`src/rtl/mips_cpu_regfile_wb_arbiter.sv`:
```
`default_nettype none
// ============================================================================
// Module   : mips_cpu_regfile_wb_arbiter
// Purpose  : Shares the single register-file write port between pipeline
//            writeback (port A, never stalled) and a buffered mul/div result
//            path (port B). Tracks outstanding B destinations in a pending
//            scoreboard and requests a pipeline hold when B results starve.
// Revision : 1.0 - initial release
// ============================================================================
module mips_cpu_regfile_wb_arbiter #(
    parameter int DEPTH        = 2,
    parameter int STARVE_LIMIT = 4
) (
    input  logic        clk,
    input  logic        reset,
    input  logic        a_valid,
    input  logic [4:0]  a_reg,
    input  logic [31:0] a_data,
    input  logic [5:0]  a_opcode,
    input  logic        b_valid,
    output logic        b_ready,
    input  logic [4:0]  b_reg,
    input  logic [31:0] b_data,
    input  logic        issue_valid,
    input  logic [4:0]  issue_reg,
    output logic        rf_regwrite,
    output logic [4:0]  rf_writereg,
    output logic [31:0] rf_writedata,
    output logic [5:0]  rf_opcode,
    output logic [31:0] pending,
    output logic        hold_req
);

    // Storage is always sized for the largest legal depth so that the 2-bit
    // pointers index it cleanly; only the first DEPTH entries are ever used.
    localparam int         c_MAX_DEPTH = 4;
    localparam logic [2:0] c_DEPTH     = 3'(DEPTH);
    localparam logic [1:0] c_LAST_PTR  = 2'(DEPTH - 1);
    localparam logic [3:0] c_LIMIT     = 4'(STARVE_LIMIT);
    localparam logic [3:0] c_WAIT_MAX  = 4'd15;

    logic [4:0]  r_buf_reg_q [c_MAX_DEPTH];
    logic [31:0] r_buf_dat_q [c_MAX_DEPTH];

    logic [1:0]  r_rd_ptr_q, w_rd_ptr_d;
    logic [1:0]  r_wr_ptr_q, w_wr_ptr_d;
    logic [2:0]  r_count_q,  w_count_d;
    logic [3:0]  r_wait_q,   w_wait_d;
    logic        r_hold_q,   w_hold_d;
    logic        r_popped_q, w_popped_d;
    logic        r_we_q,     w_we_d;
    logic [4:0]  r_wreg_q,   w_wreg_d;
    logic [31:0] r_wdat_q,   w_wdat_d;
    logic [5:0]  r_opc_q,    w_opc_d;
    logic [31:0] r_pend_q,   w_pend_d;

    logic        w_a_win;
    logic        w_not_empty;
    logic        w_pop;
    logic        w_push;
    logic [4:0]  w_head_reg;
    logic [31:0] w_head_dat;

    // Ready depends only on registered occupancy: a full buffer stays not-ready
    // even when it is being drained this cycle.
    assign b_ready      = (r_count_q < c_DEPTH) && !reset;
    assign rf_regwrite  = r_we_q;
    assign rf_writereg  = r_wreg_q;
    assign rf_writedata = r_wdat_q;
    assign rf_opcode    = r_opc_q;
    assign pending      = r_pend_q;
    assign hold_req     = r_hold_q;

    // Arbitration, FIFO bookkeeping, scoreboard and starvation tracking.
    always_comb begin
        w_a_win     = a_valid && (a_reg != 5'd0);
        w_not_empty = (r_count_q != 3'd0);
        w_pop       = !w_a_win && w_not_empty;
        w_push      = b_valid && b_ready && (b_reg != 5'd0);
        w_head_reg  = r_buf_reg_q[r_rd_ptr_q];
        w_head_dat  = r_buf_dat_q[r_rd_ptr_q];

        w_rd_ptr_d  = r_rd_ptr_q;
        w_wr_ptr_d  = r_wr_ptr_q;
        w_count_d   = r_count_q;
        w_we_d      = 1'b0;
        w_wreg_d    = r_wreg_q;
        w_wdat_d    = r_wdat_q;
        w_opc_d     = r_opc_q;
        w_pend_d    = r_pend_q;
        w_wait_d    = r_wait_q;
        w_popped_d  = w_pop;

        if (w_a_win) begin
            w_we_d   = 1'b1;
            w_wreg_d = a_reg;
            w_wdat_d = a_data;
            w_opc_d  = a_opcode;
        end else if (w_pop) begin
            // B results are full words, so the register file takes its
            // plain-store path.
            w_we_d             = 1'b1;
            w_wreg_d           = w_head_reg;
            w_wdat_d           = w_head_dat;
            w_opc_d            = 6'b000000;
            w_pend_d[w_head_reg] = 1'b0;
        end

        if (w_pop) begin
            w_rd_ptr_d = (r_rd_ptr_q == c_LAST_PTR) ? 2'd0 : r_rd_ptr_q + 2'd1;
        end
        if (w_push) begin
            w_wr_ptr_d = (r_wr_ptr_q == c_LAST_PTR) ? 2'd0 : r_wr_ptr_q + 2'd1;
        end
        case ({w_push, w_pop})
            2'b10:   w_count_d = r_count_q + 3'd1;
            2'b01:   w_count_d = r_count_q - 3'd1;
            default: w_count_d = r_count_q;
        endcase

        // A fresh issue must win over a retiring result to the same register.
        if (issue_valid && (issue_reg != 5'd0)) begin
            w_pend_d[issue_reg] = 1'b1;
        end

        if (w_pop || !w_not_empty) begin
            w_wait_d = 4'd0;
        end else if (r_wait_q != c_WAIT_MAX) begin
            w_wait_d = r_wait_q + 4'd1;
        end

        // Hold releases one edge after a pop; it is re-raised by the counter.
        w_hold_d = (r_hold_q && !r_popped_q) || (w_wait_d >= c_LIMIT);
    end

    // Result buffer storage; contents need no reset because occupancy gates use.
    always_ff @(posedge clk) begin
        if (w_push) begin
            r_buf_reg_q[r_wr_ptr_q] <= b_reg;
            r_buf_dat_q[r_wr_ptr_q] <= b_data;
        end
    end

    // Control and output registers with asynchronous reset.
    always_ff @(posedge clk or posedge reset) begin
        if (reset) begin
            r_rd_ptr_q <= 2'd0;
            r_wr_ptr_q <= 2'd0;
            r_count_q  <= 3'd0;
            r_wait_q   <= 4'd0;
            r_hold_q   <= 1'b0;
            r_popped_q <= 1'b0;
            r_we_q     <= 1'b0;
            r_wreg_q   <= 5'd0;
            r_wdat_q   <= 32'd0;
            r_opc_q    <= 6'd0;
            r_pend_q   <= 32'd0;
        end else begin
            r_rd_ptr_q <= w_rd_ptr_d;
            r_wr_ptr_q <= w_wr_ptr_d;
            r_count_q  <= w_count_d;
            r_wait_q   <= w_wait_d;
            r_hold_q   <= w_hold_d;
            r_popped_q <= w_popped_d;
            r_we_q     <= w_we_d;
            r_wreg_q   <= w_wreg_d;
            r_wdat_q   <= w_wdat_d;
            r_opc_q    <= w_opc_d;
            r_pend_q   <= w_pend_d;
        end
    end

endmodule
`default_nettype wire

```
`config.mk`:
```
export PLATFORM = ihp-sg13g2
export DESIGN_NAME = mips_cpu_regfile_wb_arbiter
export DESIGN_NICKNAME = d
export VERILOG_FILES = /design/src/rtl/mips_cpu_regfile_wb_arbiter.sv
export SDC_FILE = /design/constraint.sdc
export NUM_CORES = 1
export LEC_CHECK = 0
export BUFFER_PORTS_ARGS = -buffer_cell sg13g2_buf_2
export CAP_MARGIN = 20
export CORE_MARGIN = 20
export CORE_UTILIZATION = 45
export DETAILED_ROUTE_END_ITERATION = 16
export GPL_TIMING_DRIVEN = 1
export PLACE_DENSITY = 0.7
export SETUP_SLACK_MARGIN = 0.1
export SYNTH_ARGS = -nofsm -noshare
export SYNTH_HDL_FRONTEND = slang
export SYNTH_SLANG_ARGS = --single-unit
```
`constraint.sdc`:
```
create_clock -name clk -period 2.61 [get_ports clk]
set_input_delay 0.1305 -clock clk [delete_from_list [all_inputs] [get_ports clk]]
set_output_delay 0.1305 -clock clk [all_outputs]
set_load 0.01 [all_outputs]
```
======== Word-level counts from Yosys, hierarchy flattened ========
Memories as Yosys holds them, arrays and structs flattened.
Cells that the tools add are included.
word-level totals
  bits in registers ....................... 89
  latch bits .............................. 0
  RAM bits ................................ 148
  memory bits (read-only) ................. 0
  output and inout port bits .............. 78
  logic and storage cells ................. 75
  memories kept ........................... 2
memory list
  name         words  bits a word  rd ports  clocked after Yosys merged registers in  write ports  line  source
  r_buf_dat_q  4      32           1         0                                        1            43    logic [31:0] r_buf_dat_q [c_MAX_DEPTH];
  r_buf_reg_q  4      5            1         0                                        1            42    logic [4:0] r_buf_reg_q [c_MAX_DEPTH];
cells by class
  add/sub/neg operators ................... 5
  multiply operators ...................... 0
  div/mod/pow operators ................... 0
  $lt $le $gt $ge ......................... 6
  equal/unequal tests ..................... 5
  shift operators ......................... 0
  multiplexer cells ....................... 22
  bitwise operators ....................... 3
  reduce and logical (&&, ||, !) cells .... 21
operators by type and width
  operator                                                                       number
  32-bit two-way mux                                                             5
  32-bit AND                                                                     1
  32-bit NOT                                                                     1
  32-bit OR                                                                      1
  5-bit nonzero test                                                             3
  5-bit by 6-bit less-than comparator with 1-bit output (second input constant)  2
  6-bit two-way mux                                                              2
  1-bit demux with 5-bit select                                                  2
  5-bit by 1-bit >= comparator with 1-bit output (second input constant)         2
  5-bit two-way mux                                                              2
  1-bit logical AND                                                              9
  4-bit two-way mux                                                              2
  2-bit by 1-bit == test with 1-bit output (second input constant)               3
  1-bit two-way mux                                                              6
  3-bit case mux with 2 select lines                                             1
  2-bit by 1-bit adder with 2-bit output (second input constant)                 2
  4-bit by 1-bit adder with 4-bit output (second input constant)                 1
  4-bit by 3-bit >= comparator with 1-bit output (second input constant)         1
  1-bit logical NOT                                                              4
  2-bit two-way mux                                                              2
  4-bit inequality test (second input constant)                                  1
  2-bit nonzero test                                                             2
  3-bit by 1-bit adder with 3-bit output (second input constant)                 1
  3-bit by 2-bit less-than comparator with 1-bit output (second input constant)  1
  other kinds (4)                                                                5

======== Logic depth before layout (Yosys ltp) ========
Gate-level depths: netlist of run 1.
An unclocked memory read counts as a cell.
  word-level depth ........................ 11
  mapped depth ............................ 8
  gate-level depth less buffers ........... 5

======== Worst setup path before layout of run 1 ========
Ideal clock, no wire load.
  path type ............................... flip-flop to flip-flop
  start point ............................. reg r_count_q[1]
  end point ............................... mem r_buf_dat_q[3][10]
  arrival time ............................ 1109 ps
  slack ................................... 1384 ps
  cell stages (with the launch flop) ...... 9
  buffers on the path ..................... 3
  clock period less this slack ............ 1226 ps
  cells stage by stage .................... dfrbpq_1 -> nor3_2 -> and2_2 -> and2_2 -> buf_8 -> nand3_1 -> buf_8 -> buf_16 -> mux2_1
on the way
  cells in the longest elaborated chain, start to end .. 6
ends and longest elaborated chain
  item                                                   line  source
  start: declaration                                     47    logic [2:0] r_count_q, w_count_d;
  start signal: assignment                               161   r_count_q <= w_count_d;
  3-bit by 2-bit less-than comparator with 1-bit output  66    assign b_ready = (r_count_q < c_DEPTH) && !reset;
  1-bit logical AND                                      66
  via b_ready                                            21    output logic b_ready,
  1-bit logical AND (2 in series)                        79    w_push = b_valid && b_ready && (b_reg != 5'd0);
  1-bit two-way mux                                      138   if (w_push) begin
  1-bit two-way mux (implied by the code)                140   r_buf_dat_q[r_wr_ptr_q] <= b_data;
  end: declaration                                       43
The timed path passes the listed nets, and every way through them passes these cells.

======== Worst setup path after layout of run 1 ========
  start point ............................. reg r_count_q[1]
  end point ............................... reg r_wdat_q[17] (netlist: rf_writedata[17])
on the way
  cells in the longest elaborated chain, start to end .. 3
ends and longest elaborated chain
  item                          line  source
  3-bit nonzero test            77    w_not_empty = (r_count_q != 3'd0);
  1-bit logical AND             78    w_pop = !w_a_win && w_not_empty;
  2-bit nonzero test (no line)  n/a
  end signal: assignment        167   r_wdat_q <= w_wdat_d;
  end: declaration              53    logic [31:0] r_wdat_q, w_wdat_d;
Every way passes these cells.
A chain may end at the register's enable or synchronous reset.

==> metrics.txt, run 1 <==
Min Clock Period, post-route 1.82 ns; share of the yosys chip area belonging to registers 59.5%; internal power summed over all cells 11.2 mW; Post-Synthesis Cells 829; area enclosed by the die boundary 0.0617 mm²; Antenna Diode Count 0; portion of total power attributed to combinational logic 23.1%; worst rel slew slack 70.8%; mean area per synthesized cell 23.6 µm²; floorplan core area 0.0424 mm²; Port Buf Inserts 167; status finished, final reports clean; tapcells inserted 0; power density over the cells 592 mW/mm²; height of the die 248 µm; share of total power consumed by net switching 21.3%; GRT Residual Overflow 0; area of the mapped netlist 0.0195 mm²; fraction of the cycle the final worst path needs 69.8%; total wire length after detailed routing 36800 µm; vias post-DR 7055; share of final-layout standard cells stronger than drive strength 1 18.6%; total number of yosys warnings 1; share of power burned in the clock network 22.0%; Detailed Routing Iterations Pass 1 4; most frequent cells in the layout 237 x sg13g2_dfrbpq_1, 172 x sg13g2_buf_2, 150 x sg13g2_mux2_1; library cells used by synthesis 36; Worst Path Required 2.77 ns; maximum count of clock buffers along a single path 3; wire length of the first global-routing pass 56300 µm; number of max-cap violations 0; worst-case vdd ir drop 5010 µV; H-tree depth reported by CTS 3; TritonCTS Buffers 39; flops & latches, synth 237; Fin Setup TNS 0 ns; floorplan die width 248 µm; setup repair after global routing missed its margin false; setup fix buffers added after clock tree synthesis 0; hold crit path type primary input to flip-flop; CTS tree built; critical path startpoint category flip-flop; Leakage 1330 nW; cell count of the worst hold path 3; Final Net Count 1321; part of the power in registers 54.9%; average routed wire per standard cell 29.9 µm; maximum clock skew at final layout 0.0107 ns; number of failing setup endpoints in the final timing report 0; number of placed I/O pins 168; number of vias per cell after detailed routing 5.73; clock-pin transition on the worst setup and hold timing paths 0.03 ns; Fillers 2149; total number of placement rows 54; Iteration-0 DRC Markers 289; Clock Latency Late Sink 0.29 ns; Critical Path AT 1.98 ns; crit-path max FO 8; worst-margin pin slew 0.733 ns; reported net switching power 3.02 mW; final total power 14.2 mW; dpl hpwl 28000 µm; Finished Core Util 56.5%; source of the worst register-to-register timing path r_count_q[1]; weighted congestion reported at the end of routability-driven placement 0.546; vias in the first global route 7688; most common cell after layout, fill and taps aside sg13g2_dfrbpq_1; Setup CP Type flip-flop to flip-flop; Worst Hold Endpoint rf_writedata[20]; area growth from synthesis to final layout 22.7%; DRC Markers 0; RR Endpoint rf_writedata[17]; gr usage total 7.88%; post-route antenna net violation count 0; largest net degree at the start of global routing 9; pins over their fanout limit 0; worst-case reg-to-reg path depth 7; final count of pins violating max slew 0; worst hold slack 0.0251 ns; Starting Density 46.0%; number of antenna violations at the first check in global routing 0; highest achievable clock rate 549 MHz; FF-to-FF setup slack 0.79 ns; startpoint of the worst hold path a_data[20]; endpoint class of the critical path flip-flop; number of sinks driven by the clock tree 237; library cell used as clock root buffer sg13g2_buf_8; count of endpoints failing hold in the final timing report 0
[per-layer routing]
layer   vias up  global-route usage (%)  wire length [µm]
Metal5        -                       0                 0
Metal4        0                  0.0212               511
Metal2     3168                    19.6             19700
Metal3       90                    12.6             16600
Metal1     3797                       -                 -
[repair_timing]
action	CTS	global route
hold buffers	14	7
endpoints found under the hold margin	14	7
resized for setup	0	0
[critical path, stage by stage, from the launching register on]
cell and delay (ns):
sg13g2_dfrbpq_1 0.22, sg13g2_nor3_1 0.59, sg13g2_buf_1 0.29, sg13g2_buf_1 0.18, sg13g2_buf_1 0.19, sg13g2_nor2b_1 0.07
sg13g2_a21oi_1 0.08, sg13g2_a21oi_1 0.07
[sequential cells by signal, indices dropped and copies added, names as in the netlist, 3 cells and up]
register,flops
pending,32
r_buf_dat_q,128
r_buf_reg_q,20
r_count_q,3
r_wait_q,4
rf_opcode,6
rf_writedata,32
rf_writereg,5
[logic make-up (layout without fill, tap and decap cells)]
logic type	count (synthesis)	in the layout	share of synthesized area, %
other cells	1	148	0.0372
compound gates	122	122	5.75
mux	187	187	21.2
flops	237	237	59.5
simple gates	204	204	8.77
xor+xnor	4	4	0.297
buf+inv	74	330	4.52
[through the flow]
step	cell area, µm²	instances	worst slack, ns
after CTS	23800	1225	0.736
after floorplan	20600	976	0.734
after detailed placement	21900	1169	0.754
after global placement	21900	1169	0.794
final	24000	1232	0.789
after global routing	24000	1232	0.523
[final cells by class]
type,count,area (µm²),share of cell area [%]
sequential,237,11600,48.5
multi-input combinational,517,7030,29.3
timing repair buffer,271,2470,10.3
clock buffer,42,1690,7.04
tie,148,1070,4.48
inverter,17,96.2,0.401
[worst max path at each step]
stage	start	end	slack (ns)
2_1_floorplan	reset	hold_req	0.73
3_3_place_gp	r_count_q[0]	rf_writedata[20]	0.79
3_5_place_dp	r_count_q[1]	rf_writedata[17]	0.75
4_1_cts	r_count_q[1]	rf_writedata[17]	0.74
5_1_grt	r_count_q[0]	rf_writedata[15]	0.52
6_report	r_count_q[1]	rf_writedata[17]	0.79
[cell usage after synthesis]
library cell | n | area share (%)
sg13g2_dfrbpq_1 | 237 | 59
sg13g2_nor2b_1 | 38 | 1.8
sg13g2_inv_1 | 15 | 0.42
sg13g2_inv_2 | 2 | 0.074
sg13g2_tiehi | 1 | 0.037
sg13g2_nand2b_1 | 5 | 0.23
sg13g2_o21ai_1 | 40 | 1.9
sg13g2_a21o_1 | 1 | 0.065
sg13g2_buf_8 | 13 | 1.6
sg13g2_nand3b_1 | 1 | 0.065
sg13g2_nand3_1 | 9 | 0.42
sg13g2_nor2b_2 | 1 | 0.065
sg13g2_or3_1 | 1 | 0.065
sg13g2_nand4_1 | 4 | 0.22
sg13g2_nor3_2 | 4 | 0.33
sg13g2_nand2_1 | 71 | 2.6
sg13g2_buf_2 | 13 | 0.60
sg13g2_nor4_1 | 1 | 0.056
sg13g2_or2_1 | 2 | 0.093
sg13g2_xor2_1 | 1 | 0.074
sg13g2_nor4_2 | 1 | 0.11
sg13g2_nor3_1 | 7 | 0.33
sg13g2_xnor2_1 | 3 | 0.22
sg13g2_a21oi_1 | 78 | 3.6
sg13g2_a221oi_1 | 2 | 0.15
sg13g2_buf_16 | 3 | 0.70
sg13g2_nand2b_2 | 2 | 0.15
sg13g2_mux4_1 | 37 | 7.2
sg13g2_and2_2 | 2 | 0.11
sg13g2_a22oi_1 | 1 | 0.056
sg13g2_mux2_1 | 150 | 14
sg13g2_nor2_1 | 50 | 1.9
sg13g2_nand2_2 | 3 | 0.17
sg13g2_and2_1 | 2 | 0.093
sg13g2_buf_1 | 25 | 0.93
sg13g2_buf_4 | 3 | 0.22
[power by group through the flow]
| stage | clock network (mW) | registers, mW | logic, mW |
|---|---|---|---|
| 3_3_place_gp | 0 | 7.83 | 3.23 |
| 3_5_place_dp | 0 | 7.86 | 3.28 |
| 5_1_grt | 3.29 | 7.94 | 3.61 |
| 6_report | 3.13 | 7.80 | 3.27 |
| 4_1_cts | 3.16 | 7.82 | 3.31 |
| 2_1_floorplan | 0 | 7.72 | 2.36 |
No activity file was read; power rests on OpenSTA's default activity.
==> inputs of run 2 (changes only) <==
==> constraint.sdc (replaced) <==
create_clock -name clk -period 1.85 [get_ports clk]
set_input_delay 0.0925 -clock clk [delete_from_list [all_inputs] [get_ports clk]]
set_output_delay 0.0925 -clock clk [all_outputs]
set_load 0.01 [all_outputs]
==> metrics.txt, run 2 (synthesis gave the netlist of run 1 again) <==
maximum count of clock buffers along a single path 3; weighted congestion reported at the end of routability-driven placement 0.535; floorplan die width 248 µm; count of endpoints failing hold in the final timing report 0; total number of placement rows 54; CTS tree built; worst-case vdd ir drop 11600 µV; area enclosed by the die boundary 0.0617 mm²; library cell used as clock root buffer sg13g2_buf_8; vias in the first global route 7978; DRC Markers 0; worst rel slew slack 83.8%; RR Endpoint r_buf_dat_q[3][2]; Min Clock Period, post-route 1.58 ns; height of the die 248 µm; final count of pins violating max slew 0; most frequent cells in the layout 237 x sg13g2_dfrbpq_1, 176 x sg13g2_buf_2, 150 x sg13g2_mux2_1; Multi-input gate area 0.00703 mm²; vias post-DR 7200; largest net degree at the start of global routing 9; power density over the cells 814 mW/mm²; clock-pin transition on the worst setup and hold timing paths 0.03 ns; fin worst setup slack 0.270 ns; sequential cell area 0.0116 mm²; critical path startpoint category flip-flop; GRT Residual Overflow 0; dpl hpwl 27300 µm; hold crit path type primary input to flip-flop; number of vias per cell after detailed routing 5.63; endpoint class of the critical path flip-flop; Leakage 1300 nW; post-route antenna net violation count 0; Setup CP Type flip-flop to flip-flop; TritonCTS Buffers 39; startpoint of the worst hold path b_data[20]; wire length of the first global-routing pass 56000 µm; setup fix buffers added after clock tree synthesis 0; worst-margin pin slew 0.407 ns; Fillers 2106; area growth from synthesis to final layout 26.4%; Worst Hold Endpoint r_buf_dat_q[2][20]; pins over their fanout limit 0; share of final-layout standard cells stronger than drive strength 1 18.5%; setup repair after global routing missed its margin false; fraction of the cycle the final worst path needs 85.4%; Iteration-0 DRC Markers 245; number of failing setup endpoints in the final timing report 0; tapcells inserted 0; crit-path max FO 8; Final Net Count 1367; final total power 20.1 mW; cell count of the worst hold path 2; number of sinks driven by the clock tree 237; total wire length after detailed routing 36300 µm; maximum clock skew at final layout 0.00659 ns; Fin Setup TNS 0 ns; worst hold slack 0.0239 ns; Worst Path Required 2.02 ns; source of the worst register-to-register timing path r_count_q[1]; highest achievable clock rate 633 MHz; Starting Density 46.0%; Setup Slack @ Placement 0.136 ns; number of antenna violations at the first check in global routing 0; Port Buf Inserts 167; Antenna Diode Count 0; FF-to-FF setup slack 0.27 ns; floorplan core area 0.0424 mm²; status finished, final reports clean; gr usage total 7.78%; H-tree depth reported by CTS 3; Clock Latency Late Sink 0.29 ns; flip-flop count of the largest register after layout 128; average routed wire per standard cell 28.4 µm; most common cell after layout, fill and taps aside sg13g2_dfrbpq_1; number of placed I/O pins 168; Detailed Routing Iterations Pass 1 4; worst-case reg-to-reg path depth 7; number of max-cap violations 0; Critical Path AT 1.75 ns; register bank with the most flops r_buf_dat_q
-- run 2: final cells by class --
| type | instances | area share (%) |
|---|---|---|
| Multi-Input combinational cell | 517 | 28.5 |
| Sequential cell | 237 | 47.0 |
| Timing Repair Buffer | 317 | 12.9 |
| Inverter | 17 | 0.397 |
| Clock buffer | 42 | 6.84 |
| Tie cell | 148 | 4.35 |
-- run 2: where the power goes --
part           internal (mW)  switching, mW
Sequential              10.1          0.852
Clock                   2.90           1.49
Combinational           2.77           1.93
Total                   15.8           4.27
-- run 2: worst max-delay path: stages (launching register included) --
cell and delay, ns:
sg13g2_dfrbpq_1 0.22, sg13g2_nor3_2 0.15, sg13g2_and2_2 0.15, sg13g2_and2_2 0.14, sg13g2_nand3_1 0.19, sg13g2_buf_2 0.19
sg13g2_buf_1 0.23, sg13g2_mux2_1 0.18
-- run 2: how the worst max path moves through the flow --
stage            startpoint            endpoint  slack, ns  cells past startpoint
6_report       r_count_q[1]   r_buf_dat_q[3][2]       0.27                      7
5_1_grt        r_count_q[1]   r_buf_dat_q[3][7]       0.17                      7
4_1_cts        r_count_q[0]        r_count_q[1]       0.12                      5
3_5_place_dp   r_count_q[0]        r_count_q[1]       0.14                      5
3_3_place_gp   r_count_q[0]         pending[12]       0.17                      6
2_1_floorplan  r_count_q[1]  r_buf_dat_q[3][10]       0.62                      8
-- run 2: per-stage QoR --
step | utilization [%] | instances | cell area, µm²
3_3_place_gp | 51.9 | 1176 | 22000
2_1_floorplan | - | 976 | 20600
4_1_cts | 58.0 | 1275 | 24600
3_5_place_dp | 51.9 | 1176 | 22000
5_1_grt | 58.2 | 1278 | 24700
6_report | 58.2 | 1278 | 24700
-- run 2: routing by layer --
metal   wire length [µm]  track usage (%)
Metal5                 0                0
Metal4               392           0.0637
Metal3             17000             13.1
Metal2             18900             18.5
-- run 2: what timing repair did --
item / 4_1_cts / 5_1_grt
endpoints found under the setup margin: 0 / 48
resized for setup: 0 / 1
hold buffers: 57 / 3
hold endpoints to repair: 72 / 5
